--- config.mk ---
export PLATFORM = asap7
export DESIGN_NAME = operand_latch_flat
export DESIGN_NICKNAME = d
export VERILOG_FILES = /design/src/rtl/proc_pkg.sv /design/src/rtl/operand_latch_if.sv /design/src/rtl/operand_channel.sv /design/src/rtl/operand_latch.sv /design/src/flat_wrapper.sv
export SDC_FILE = /design/constraint.sdc
export NUM_CORES = 1
export LEC_CHECK = 0
export BUFFER_PORTS_ARGS = -buffer_cell BUFx2_ASAP7_75t_R
export CAP_MARGIN = 20
export CORE_UTILIZATION = 35
export CORNER = TC
export DETAILED_ROUTE_END_ITERATION = 8
export REMOVE_ABC_BUFFERS = 1
export SLEW_MARGIN = 30
export SYNTH_ARGS = -nofsm -noshare
export SYNTH_HDL_FRONTEND = slang
export SYNTH_HIERARCHICAL = 1
export SYNTH_MINIMUM_KEEP_SIZE = 0
export SYNTH_SLANG_ARGS = --single-unit
--- constraint.sdc ---
# times in ps, capacitances in fF
create_clock -name clock -period 250 [get_ports clock]
set_input_delay 50 -clock clock [delete_from_list [all_inputs] [get_ports clock]]
set_output_delay 50 -clock clock [all_outputs]
set_load 5 [all_outputs]
--- src/rtl/proc_pkg.sv ---
// Shared processor constants for the operand-fetch stage.
//   DEF_WIDTH : default operand width in bits
//   DEF_NCH   : default number of operand channels
//   DEF_AW    : default register address width
//   WORD_ZERO : reset value for an operand word
package proc_pkg;

  localparam int unsigned DEF_WIDTH = 16;
  localparam int unsigned DEF_NCH   = 2;
  localparam int unsigned DEF_AW    = 3;

  localparam logic [DEF_WIDTH-1:0] WORD_ZERO = '0;

endpackage

--- src/rtl/operand_latch_if.sv ---
// Bus between the register file / writeback path and the operand latch.
//   master : drives p3/stall/flush/consume, register reads, immediate and
//            writeback; receives data_to_ALU, valid, fwd_hit
//   slave  : the operand latch itself
interface operand_latch_if
  import proc_pkg::*;
#(
  parameter int unsigned WIDTH = DEF_WIDTH,
  parameter int unsigned NCH   = DEF_NCH,
  parameter int unsigned AW    = DEF_AW
);

  logic                 p3;
  logic                 stall;
  logic                 flush;
  logic                 consume;
  logic [NCH*AW-1:0]    rs_addr;
  logic [NCH*WIDTH-1:0] rf_data;
  logic [NCH-1:0]       imm_sel;
  logic [WIDTH-1:0]     imm;
  logic                 wb_en;
  logic [AW-1:0]        wb_addr;
  logic [WIDTH-1:0]     wb_data;
  logic [NCH*WIDTH-1:0] data_to_ALU;
  logic [NCH-1:0]       valid;
  logic [NCH-1:0]       fwd_hit;

  modport master (
    output p3, stall, flush, consume, rs_addr, rf_data, imm_sel, imm,
           wb_en, wb_addr, wb_data,
    input  data_to_ALU, valid, fwd_hit
  );

  modport slave (
    input  p3, stall, flush, consume, rs_addr, rf_data, imm_sel, imm,
           wb_en, wb_addr, wb_data,
    output data_to_ALU, valid, fwd_hit
  );

endinterface

--- src/rtl/operand_channel.sv ---
// One operand channel: holds data/tag/is_reg/valid/fwd_hit, loads on capture
// (immediate, register read or same-cycle writeback bypass) and snoops later
// writebacks to the held register while the operand is still valid.
//   clock, reset        : clock, async active-high reset
//   p3, stall, flush    : capture request, capture block, invalidate
//   consume             : ALU took the operand, clears valid
//   rs_addr, rf_data    : this channel's source index and register read data
//   imm_sel, imm        : select the shared immediate instead of a register
//   wb_en/addr/data     : writeback port, used for bypass and snoop
//   data, valid, fwd_hit: registered channel outputs
module operand_channel
  import proc_pkg::*;
#(
  parameter int unsigned WIDTH = DEF_WIDTH,
  parameter int unsigned AW    = DEF_AW
) (
  input  logic             clock,
  input  logic             reset,
  input  logic             p3,
  input  logic             stall,
  input  logic             flush,
  input  logic             consume,
  input  logic [AW-1:0]    rs_addr,
  input  logic [WIDTH-1:0] rf_data,
  input  logic             imm_sel,
  input  logic [WIDTH-1:0] imm,
  input  logic             wb_en,
  input  logic [AW-1:0]    wb_addr,
  input  logic [WIDTH-1:0] wb_data,
  output logic [WIDTH-1:0] data,
  output logic             valid,
  output logic             fwd_hit
);

  localparam logic [WIDTH-1:0] DATA_RST = WIDTH'(WORD_ZERO);

  logic [AW-1:0]    tag;
  logic             is_reg;

  logic [WIDTH-1:0] data_n;
  logic [AW-1:0]    tag_n;
  logic             is_reg_n;
  logic             valid_n;
  logic             fwd_hit_n;

  logic capture;
  logic bypass;
  logic snoop;

  assign capture = p3 & ~stall & ~flush;
  // Register 0 is an ordinary index here; matching is on the raw address.
  assign bypass  = wb_en & (wb_addr == rs_addr);
  assign snoop   = valid & is_reg & wb_en & (wb_addr == tag);

  always_comb begin
    data_n    = data;
    tag_n     = tag;
    is_reg_n  = is_reg;
    valid_n   = valid;
    fwd_hit_n = fwd_hit;

    if (flush) begin
      valid_n  = 1'b0;
      is_reg_n = 1'b0;
    end else if (capture) begin
      valid_n = 1'b1;
      if (imm_sel) begin
        data_n    = imm;
        is_reg_n  = 1'b0;
        fwd_hit_n = 1'b0;
      end else begin
        tag_n    = rs_addr;
        is_reg_n = 1'b1;
        if (bypass) begin
          data_n    = wb_data;
          fwd_hit_n = 1'b1;
        end else begin
          data_n    = rf_data;
          fwd_hit_n = 1'b0;
        end
      end
    end else begin
      // Snoop and consume are independent: a snooped value still lands
      // even when the ALU consumes on the same edge.
      if (snoop) begin
        data_n    = wb_data;
        fwd_hit_n = 1'b1;
      end
      if (consume) begin
        valid_n = 1'b0;
      end
    end
  end

  always_ff @(posedge clock or posedge reset) begin
    if (reset) begin
      data    <= DATA_RST;
      tag     <= '0;
      is_reg  <= 1'b0;
      valid   <= 1'b0;
      fwd_hit <= 1'b0;
    end else begin
      data    <= data_n;
      tag     <= tag_n;
      is_reg  <= is_reg_n;
      valid   <= valid_n;
      fwd_hit <= fwd_hit_n;
    end
  end

endmodule

--- src/rtl/operand_latch.sv ---
// Multi-channel operand latch feeding the ALU during the p3 operand-fetch
// phase. Instantiates NCH operand_channel blocks, fans out the shared
// control and writeback signals and flattens the per-channel outputs.
//   clock, reset : clock, async active-high reset
//   bus          : operand_latch_if slave (controls, register reads,
//                  immediate, writeback in; data_to_ALU/valid/fwd_hit out)
module operand_latch
  import proc_pkg::*;
#(
  parameter int unsigned WIDTH = DEF_WIDTH,
  parameter int unsigned NCH   = DEF_NCH,
  parameter int unsigned AW    = DEF_AW
) (
  input logic             clock,
  input logic             reset,
  operand_latch_if.slave  bus
);

  logic [NCH-1:0][WIDTH-1:0] ch_data;
  logic [NCH-1:0]            ch_valid;
  logic [NCH-1:0]            ch_fwd_hit;

  for (genvar i = 0; i < NCH; i++) begin : g_ch
    operand_channel #(
      .WIDTH (WIDTH),
      .AW    (AW)
    ) u_channel (
      .clock   (clock),
      .reset   (reset),
      .p3      (bus.p3),
      .stall   (bus.stall),
      .flush   (bus.flush),
      .consume (bus.consume),
      .rs_addr (bus.rs_addr[i*AW +: AW]),
      .rf_data (bus.rf_data[i*WIDTH +: WIDTH]),
      .imm_sel (bus.imm_sel[i]),
      .imm     (bus.imm),
      .wb_en   (bus.wb_en),
      .wb_addr (bus.wb_addr),
      .wb_data (bus.wb_data),
      .data    (ch_data[i]),
      .valid   (ch_valid[i]),
      .fwd_hit (ch_fwd_hit[i])
    );
  end

  assign bus.data_to_ALU = ch_data;
  assign bus.valid       = ch_valid;
  assign bus.fwd_hit     = ch_fwd_hit;

endmodule

--- src/flat_wrapper.sv ---
// flat-port wrapper written by rule: the top's interface ports become plain ports
module operand_latch_flat import proc_pkg::*;
#(
  parameter int unsigned WIDTH = DEF_WIDTH,
  parameter int unsigned NCH   = DEF_NCH,
  parameter int unsigned AW    = DEF_AW
)
  (clock, reset, bus_p3, bus_stall, bus_flush, bus_consume, bus_rs_addr, bus_rf_data, bus_imm_sel, bus_imm, bus_wb_en, bus_wb_addr, bus_wb_data, bus_data_to_ALU, bus_valid, bus_fwd_hit);
  operand_latch_if #(.WIDTH(WIDTH), .NCH(NCH), .AW(AW)) bus_i ();
  input logic clock;
  input logic reset;
  input wire logic [$bits(bus_i.p3)-1:0] bus_p3;
  input wire logic [$bits(bus_i.stall)-1:0] bus_stall;
  input wire logic [$bits(bus_i.flush)-1:0] bus_flush;
  input wire logic [$bits(bus_i.consume)-1:0] bus_consume;
  input wire logic [$bits(bus_i.rs_addr)-1:0] bus_rs_addr;
  input wire logic [$bits(bus_i.rf_data)-1:0] bus_rf_data;
  input wire logic [$bits(bus_i.imm_sel)-1:0] bus_imm_sel;
  input wire logic [$bits(bus_i.imm)-1:0] bus_imm;
  input wire logic [$bits(bus_i.wb_en)-1:0] bus_wb_en;
  input wire logic [$bits(bus_i.wb_addr)-1:0] bus_wb_addr;
  input wire logic [$bits(bus_i.wb_data)-1:0] bus_wb_data;
  output wire logic [$bits(bus_i.data_to_ALU)-1:0] bus_data_to_ALU;
  output wire logic [$bits(bus_i.valid)-1:0] bus_valid;
  output wire logic [$bits(bus_i.fwd_hit)-1:0] bus_fwd_hit;
  assign bus_i.p3 = bus_p3;
  assign bus_i.stall = bus_stall;
  assign bus_i.flush = bus_flush;
  assign bus_i.consume = bus_consume;
  assign bus_i.rs_addr = bus_rs_addr;
  assign bus_i.rf_data = bus_rf_data;
  assign bus_i.imm_sel = bus_imm_sel;
  assign bus_i.imm = bus_imm;
  assign bus_i.wb_en = bus_wb_en;
  assign bus_i.wb_addr = bus_wb_addr;
  assign bus_i.wb_data = bus_wb_data;
  assign bus_data_to_ALU = bus_i.data_to_ALU;
  assign bus_valid = bus_i.valid;
  assign bus_fwd_hit = bus_i.fwd_hit;
  operand_latch #(.WIDTH(WIDTH), .NCH(NCH), .AW(AW)) u_core (.clock(clock), .reset(reset), .bus(bus_i));
endmodule
==> flow_metrics.tcl, run 1 <==
set metrics [dict create \
    final_hold_viol_count 0 \
    max_freq_mhz 4090 \
    seq_area_um2 16.7 \
    min_delay_path_depth 2 \
    netlist_top_cells_count "50 x INVx1, 44 x DFFASRHQNx1, 38 x AO21x1" \
    final-setup-viol-count 0 \
    cts_max_path_buffers 2 \
    fin_util_pct 49.4 \
    num-fill-cells 621 \
    die_w_um 12.7 \
    worstSetupEndpointType "flip-flop" \
    netlist.area_leader.share_pct 41.3 \
    gp_congestion 0.530 \
    diodes 0 \
    slowest_delay_ps 69 \
    grt_max_degree 23 \
    die_y_um 12.7 \
    ant_nets 0 \
    async_flop_share_pct 100 \
    cts_buffers 5 \
    synth_area_leader_cell "DFFASRHQNx1" \
    cts-htree-levels 2 \
    path_max_fanout 10 \
    status "complete, no violations" \
    worst-path-stages 6 \
    nets 561 \
    route.detailed.drc 0 \
    max_slew_margin_pct 74.8 \
    worst-endpoint-arrival_ps 285 \
    syn_to_final_growth_pct 37.7 \
    avgSynthCellArea_um2 0.136 \
    pre_cts_ws_ps -18.1 \
    slew_viol_final 0 \
    gr-total-overflow 0 \
    period_needed_ps 245 \
    dr.pass1.iters 4 \
    crit_slowest_cell "DFFASRHQNx1" \
    yosysMostFrequentCell "INVx1" \
    top_regs "u_core/g_ch.u_channel/data x32, u_core/g_ch.u_channel/tag x6" \
    fin_crit_sh_pct 97.8 \
    first_iter_violations 84 \
    drv_cap 0 \
    track_usage_pct 8.52 \
    synth.cell_area_um2 40.4 \
    core_um2 113 \
    cp-start-kind "flip-flop" \
    ios 118 \
    ys_warn_count 35 \
    vdd_ir_drop_max_v 0.00400 \
    die-area_um2 162 \
    wirelength_mm 1.15 \
    cts.sink_count 44 \
    ff2ff_path_depth 6 \
    cts_setup_buffers 0 \
    grt_pass1_vias 3402 \
    clk_latency_ps 57 \
    crit_buf_inv 1 \
    finalWorstSetupSlack_ps 5.49 \
    dpl.hpwl_um 891 \
    multi_input_area_um2 19.7 \
    leakagePower_nw 38.9 \
    yosys_most_used_dff "DFFASRHQNx1" \
    portBuffers 117 \
    synth_cells 298 \
    path_clk_slew_ps 27 \
    p_per_area_mw_per_mm2 11800 \
    path_cells "XOR2x1 -> AND4x1 -> NAND2x1 -> OAI22x1 -> BUFx6f -> AO221x2" \
    cts-root-buf "BUFx4" \
    detail_route.wl_per_cell_um 2.07 \
    postLayoutCellArea_um2 55.7 \
    num_rows 39 \
    ys_ff_latch 44 \
    postCtsHoldBufs 0 \
    cts_tree "built" \
    top_register "u_core/g_ch.u_channel/data" \
    worst_slew_pin_slew_ps 80.8 \
    place_area_um2 54.7 \
    cts-resized-gates 0 \
    start_util_pct 35.9 \
    final-instance-count-excl-fill 558 \
    synthTopCellsByArea "DFFASRHQNx1 41%, AO21x1 8.2%, AND3x1 7.8%" \
    worst_path_dominant_cell_family "flip-flops" \
    critical_path_class "flip-flop to flip-flop" \
    grt_pass1_wl_mm 1.74 \
    largest_register_ff_count 32 \
    vias 3571 \
    clock_skew_ps 3.14 \
    min_path_type "primary input to flip-flop" \
    via_per_inst 6.40 \
    synthDistinctLibCells 22 \
    drive_gt1_share_pct 41.7 \
    crit_required_ps 291 \
    yosysSeqAreaShare_pct 41.3 \
    dp.cells 548 \
]
## area by class of cell
type	instances	area share (%)
tap	78	4.09
clock buffer	8	1.49
timing repair buffer	150	21.7
sequential	44	30.0
tie	44	3.46
multi-input combinational	184	35.4
inverter	50	3.93
## power breakdown
part           leakage, nW  internal (W)  total [W]  switching, W
combinational         30.4      0.000136   0.000280      0.000143
sequential            7.56      0.000220   0.000249     0.0000295
clock                0.972     0.0000575   0.000126     0.0000685
total                 38.9      0.000414   0.000655      0.000241
## metrics by stage
step                hold WS, ps  TNS (ps)  power, W
floorplan                  57.9     -2515  0.000439
global placement           72.5      -384  0.000531
detailed placement         73.0      -408  0.000532
CTS                        10.1         0  0.000656
global route               7.09     -3.22  0.000679
finish                     10.4         0  0.000655
## cells in the final DEF, fill, tap and decap left out, types with 4 or more instances in the layout
cell,instances
AO21x1,38
AO221x2,18
BUFx2,119
OA21x2,8
BUFx6f,11
DFFASRHQNx1,44
BUFx3,22
AND3x1,36
XOR2x1,4
BUFx4,5
NOR2x1,34
AO221x1,14
TIEHIx1,44
INVx1,50
NAND2x1,10
XOR2x2,8
## final timing paths
path	from	to	slack [ps]
worst max-delay path	u_core/g_ch[0].u_channel/tag[1]	u_core/g_ch[0].u_channel/data[8]	5
worst min-delay path	bus_wb_data[1]	u_core/g_ch[1].u_channel/data[1]	10
worst max register to register	u_core/g_ch[0].u_channel/tag[1]	u_core/g_ch[0].u_channel/data[8]	5
worst min register to register	u_core/g_ch[0].u_channel/fwd_hit	u_core/g_ch[0].u_channel/fwd_hit	72
max in group asynchronous	reset	u_core/g_ch[1].u_channel/fwd_hit	202
min in group asynchronous	reset	u_core/g_ch[0].u_channel/data[11]	18
## worst reg2reg max path, stage by stage, from the launching register on
cell	delay [ps]
DFFASRHQNx1	69
XOR2x1	26
AND4x1	38
NAND2x1	15
OAI22x1	21
BUFx6f	26
AO221x2	33
## per-layer routing
metal	global-route usage [%]	wire [µm]	part of all wire [%]
M6	0	0	0
M2	19.2	425	37
M3	16.6	539	47
M4	3.57	140	12
M7	0	0	0
M5	2.51	50	4.3
## kinds of logic (layout without fill, tap and decap cells)
kind of cell              count (synthesis)  count (layout)  share of synthesized area (%)
other                                     2              44                          0.216
DFF                                      44              44                           41.3
AOI/OAI and AO/OA                        84              84                           24.3
xor gates and xnor gates                 12              12                           4.91
buffers and inverters                    68             208                           9.74
and+or+nand+nor                          88              88                           19.6
No activity file was read; power rests on OpenSTA's default activity.
==> run 2, diff against run 1 <==
Settings changed: ABC_AREA set to 1.
==> flow_metrics.tcl, run 2 <==
set metrics [dict create \
    die_w_um 15.4 \
    synth_cells 532 \
    path_max_fanout 16 \
    dr.pass1.iters 4 \
    nets 790 \
    ys_ff_latch 44 \
    crit_path_frequent_cell "NAND2x1" \
    min_delay_path_depth 2 \
    hp-start "bus_rs_addr[5]" \
    critical_path_class "flip-flop to flip-flop" \
    multi_input_area_um2 39.5 \
    synth_comb_area_leader "simple AND/OR/NAND/NOR gates" \
    cts_max_path_buffers 2 \
    die-area_um2 238 \
    top_register "u_core/g_ch.u_channel/data" \
    leakagePower_nw 57.9 \
    final_hold_viol_count 0 \
    gr-total-overflow 0 \
    r2r_end "u_core/g_ch[1].u_channel/data[14]" \
    detail_route.wl_per_cell_um 1.83 \
    p_per_area_mw_per_mm2 9720 \
    route.detailed.drc 0 \
    synth.cell_area_um2 63.2 \
    worst_path_dominant_cell_family "flip-flops" \
    die_y_um 15.4 \
    syn_to_final_growth_pct 25.5 \
    worstSetupEndpointType "flip-flop" \
    synthTopCellsByArea "DFFASRHQNx1 26%, NAND2x1 14%, NOR2x1 8.9%" \
    synth_compound_area_share_pct 16.5 \
    mostFrequentLayoutCell "BUFx2" \
    clock_skew_ps 3.44 \
    netlist.area_leader.share_pct 26.4 \
    vdd_ir_drop_max_v 0.00385 \
    netlist_top_cells_count "108 x INVx1, 98 x NAND2x1, 64 x NOR2x1" \
    worst_slew_pin_slew_ps 82.5 \
    synth_area_leader_cell "DFFASRHQNx1" \
    postCtsHoldBufs 0 \
    fin_crit_sh_pct 98.3 \
    core_um2 177 \
    wirelength_mm 1.47 \
    portBuffers 117 \
    grt_pass1_vias 4632 \
    yosysMostFrequentCell "INVx1" \
    drive_gt1_share_pct 36.3 \
    final_cell_mix "117 x BUFx2, 108 x INVx1, 98 x NAND2x1, 61 x NOR2x1" \
    async_flop_share_pct 100 \
    path_clk_slew_ps 26 \
    crit_buf_inv 2 \
    seq_area_um2 16.7 \
    synthSimpleGateAreaFrac_pct 43.2 \
    cts-htree-levels 2 \
    max_slew_margin_pct 74.2 \
    cts_tree "built" \
    avgSynthCellArea_um2 0.119 \
    min_path_type "primary input to flip-flop" \
    r2r_slack_ps 4 \
    yosys_most_used_dff "DFFASRHQNx1" \
    worst-endpoint-arrival_ps 288 \
    synthDistinctLibCells 23 \
    crit_required_ps 292 \
    diodes 0 \
    first_iter_violations 47 \
    synthXorXnorAreaFrac_pct 2.54 \
    rsz0062_at_grt "yes" \
    ant_nets 0 \
    final-setup-viol-count 0 \
    pre_cts_ws_ps -4.71 \
    dpl.hpwl_mm 1.24 \
    ff2ff_path_depth 8 \
    hold_end "u_core/g_ch[1].u_channel/tag[2]" \
    hold_slack_ps 12.1 \
    period_needed_ps 246 \
    crit_slowest_cell "DFFASRHQNx1" \
    num-fill-cells 998 \
    vias 4688 \
    slowest_delay_ps 68 \
    track_usage_pct 7.64 \
    start_util_pct 35.6 \
    clk_latency_ps 58 \
    cp-start-kind "flip-flop" \
    num_rows 49 \
    slew_viol_final 0 \
    cts-root-buf "BUFx4" \
    largest_register_ff_count 32 \
    grt_max_degree 23 \
    finalWorstSetupSlack_ps 4.13 \
    max_freq_mhz 4070 \
    via_per_inst 5.82 \
    post_synth_fa_ha_maj_area_fraction_pct 0 \
    top_regs "u_core/g_ch.u_channel/data x32, u_core/g_ch.u_channel/tag x6" \
    cts.sink_count 44 \
    cts_buffers 5 \
    r2r-start "u_core/g_ch[1].u_channel/tag[2]" \
    gp_congestion 0.585 \
    status "complete, no violations" \
    ys_warn_count 35 \
    drv_cap 0 \
    yosysSeqAreaShare_pct 26.4 \
    path_cells "XOR2x2 -> INVx1 -> NOR2x1 -> NAND2x1 -> BUFx6f -> AOI21x1 -> NAND2x1 -> NAND2x2" \
    grt_pass1_wl_mm 2.31 \
    ios 118 \
]
==> run 2: cell types whose count changed after synthesis, moves of 18 or more <==
cell | before | now
AO21x1 | 38 | 10
NAND2x2 | 2 | 20
NAND2x1 | 10 | 98
AO221x2 | 18 | 0
AND3x1 | 36 | 0
OR2x2 | 0 | 20
AOI21x1 | 0 | 34
NOR2x2 | 0 | 38
NOR2x1 | 34 | 64
AOI211x1 | 0 | 20
INVx1 | 50 | 108
==> run 2: metal layers <==
layer / vias up / GRT usage (%) / wire [µm] / share of wire [%]
M1: 1884 / - / - / -
M2: 2536 / 17.4 / 595 / 40
M3: 225 / 14.9 / 699 / 48
M4: 43 / 3.34 / 139 / 9.4
M5: 0 / 1.59 / 37 / 2.5
M6: 0 / 0 / 0 / 0
M7: - / 0 / 0 / 0
==> run 2: how the worst max path moves through the flow <==
stage	start	end	slack (ps)	depth (start not counted)
floorplan	bus_stall	u_core/g_ch[0].u_channel/data[10]	-91	8
global placement	bus_wb_addr[2]	u_core/g_ch[0].u_channel/data[1]	-1	7
detailed placement	bus_wb_addr[2]	u_core/g_ch[0].u_channel/data[11]	-5	7
CTS	u_core/g_ch[0].u_channel/tag[2]	u_core/g_ch[0].u_channel/data[0]	4	8
global route	u_core/g_ch[0].u_channel/valid	u_core/g_ch[0].u_channel/data[2]	-6	9
finish	u_core/g_ch[1].u_channel/tag[2]	u_core/g_ch[1].u_channel/data[14]	4	8
==> run 2: where the power goes <==
group | total (W) | internal, W | leakage [nW] | switching (W)
combinational | 0.000371 | 0.000150 | 49.0 | 0.000221
sequential | 0.000267 | 0.000229 | 7.82 | 0.0000377
clock | 0.000132 | 0.0000631 | 1.07 | 0.0000694
==> run 2: logic make-up after synthesis <==
kind of cell	after synthesis
compound gates	82
xor+xnor	10
buf+inv	134
flops	44
other cells	2
simple gates	260
==> run 2: per-stage QoR <==
| step | setup TNS, ps | cell area (µm²) | utilization (%) | total power, W | cells |
|---|---|---|---|---|---|
| after floorplan | -3029 | 63.0 | - | 0.000529 | 552 |
| after global placement | -7.15 | 77.7 | 43.9 | 0.000635 | 793 |
| after detailed placement | -46.7 | 77.7 | 43.9 | 0.000637 | 793 |
| after CTS | 0 | 78.6 | 44.3 | 0.000769 | 800 |
| after global routing | -21.8 | 79.3 | 44.7 | 0.000801 | 806 |
| final | 0 | 79.3 | 44.7 | 0.000770 | 806 |
==> run 2: layout make-up <==
cell class | count | share of cell area [%]
clock buffer | 7 | 1.09
inverter | 112 | 6.40
tap | 98 | 3.61
timing repair buffer | 149 | 15.6
tie | 44 | 2.43
sequential | 44 | 21.0
multi-input combinational | 352 | 49.8
==> run 2: what timing repair did <==
| item | in CTS | in global routing |
|---|---|---|
| resized for setup | 0 | 3 |
| setup buffers | 0 | 6 |
| setup endpoints to repair | 0 | 18 |
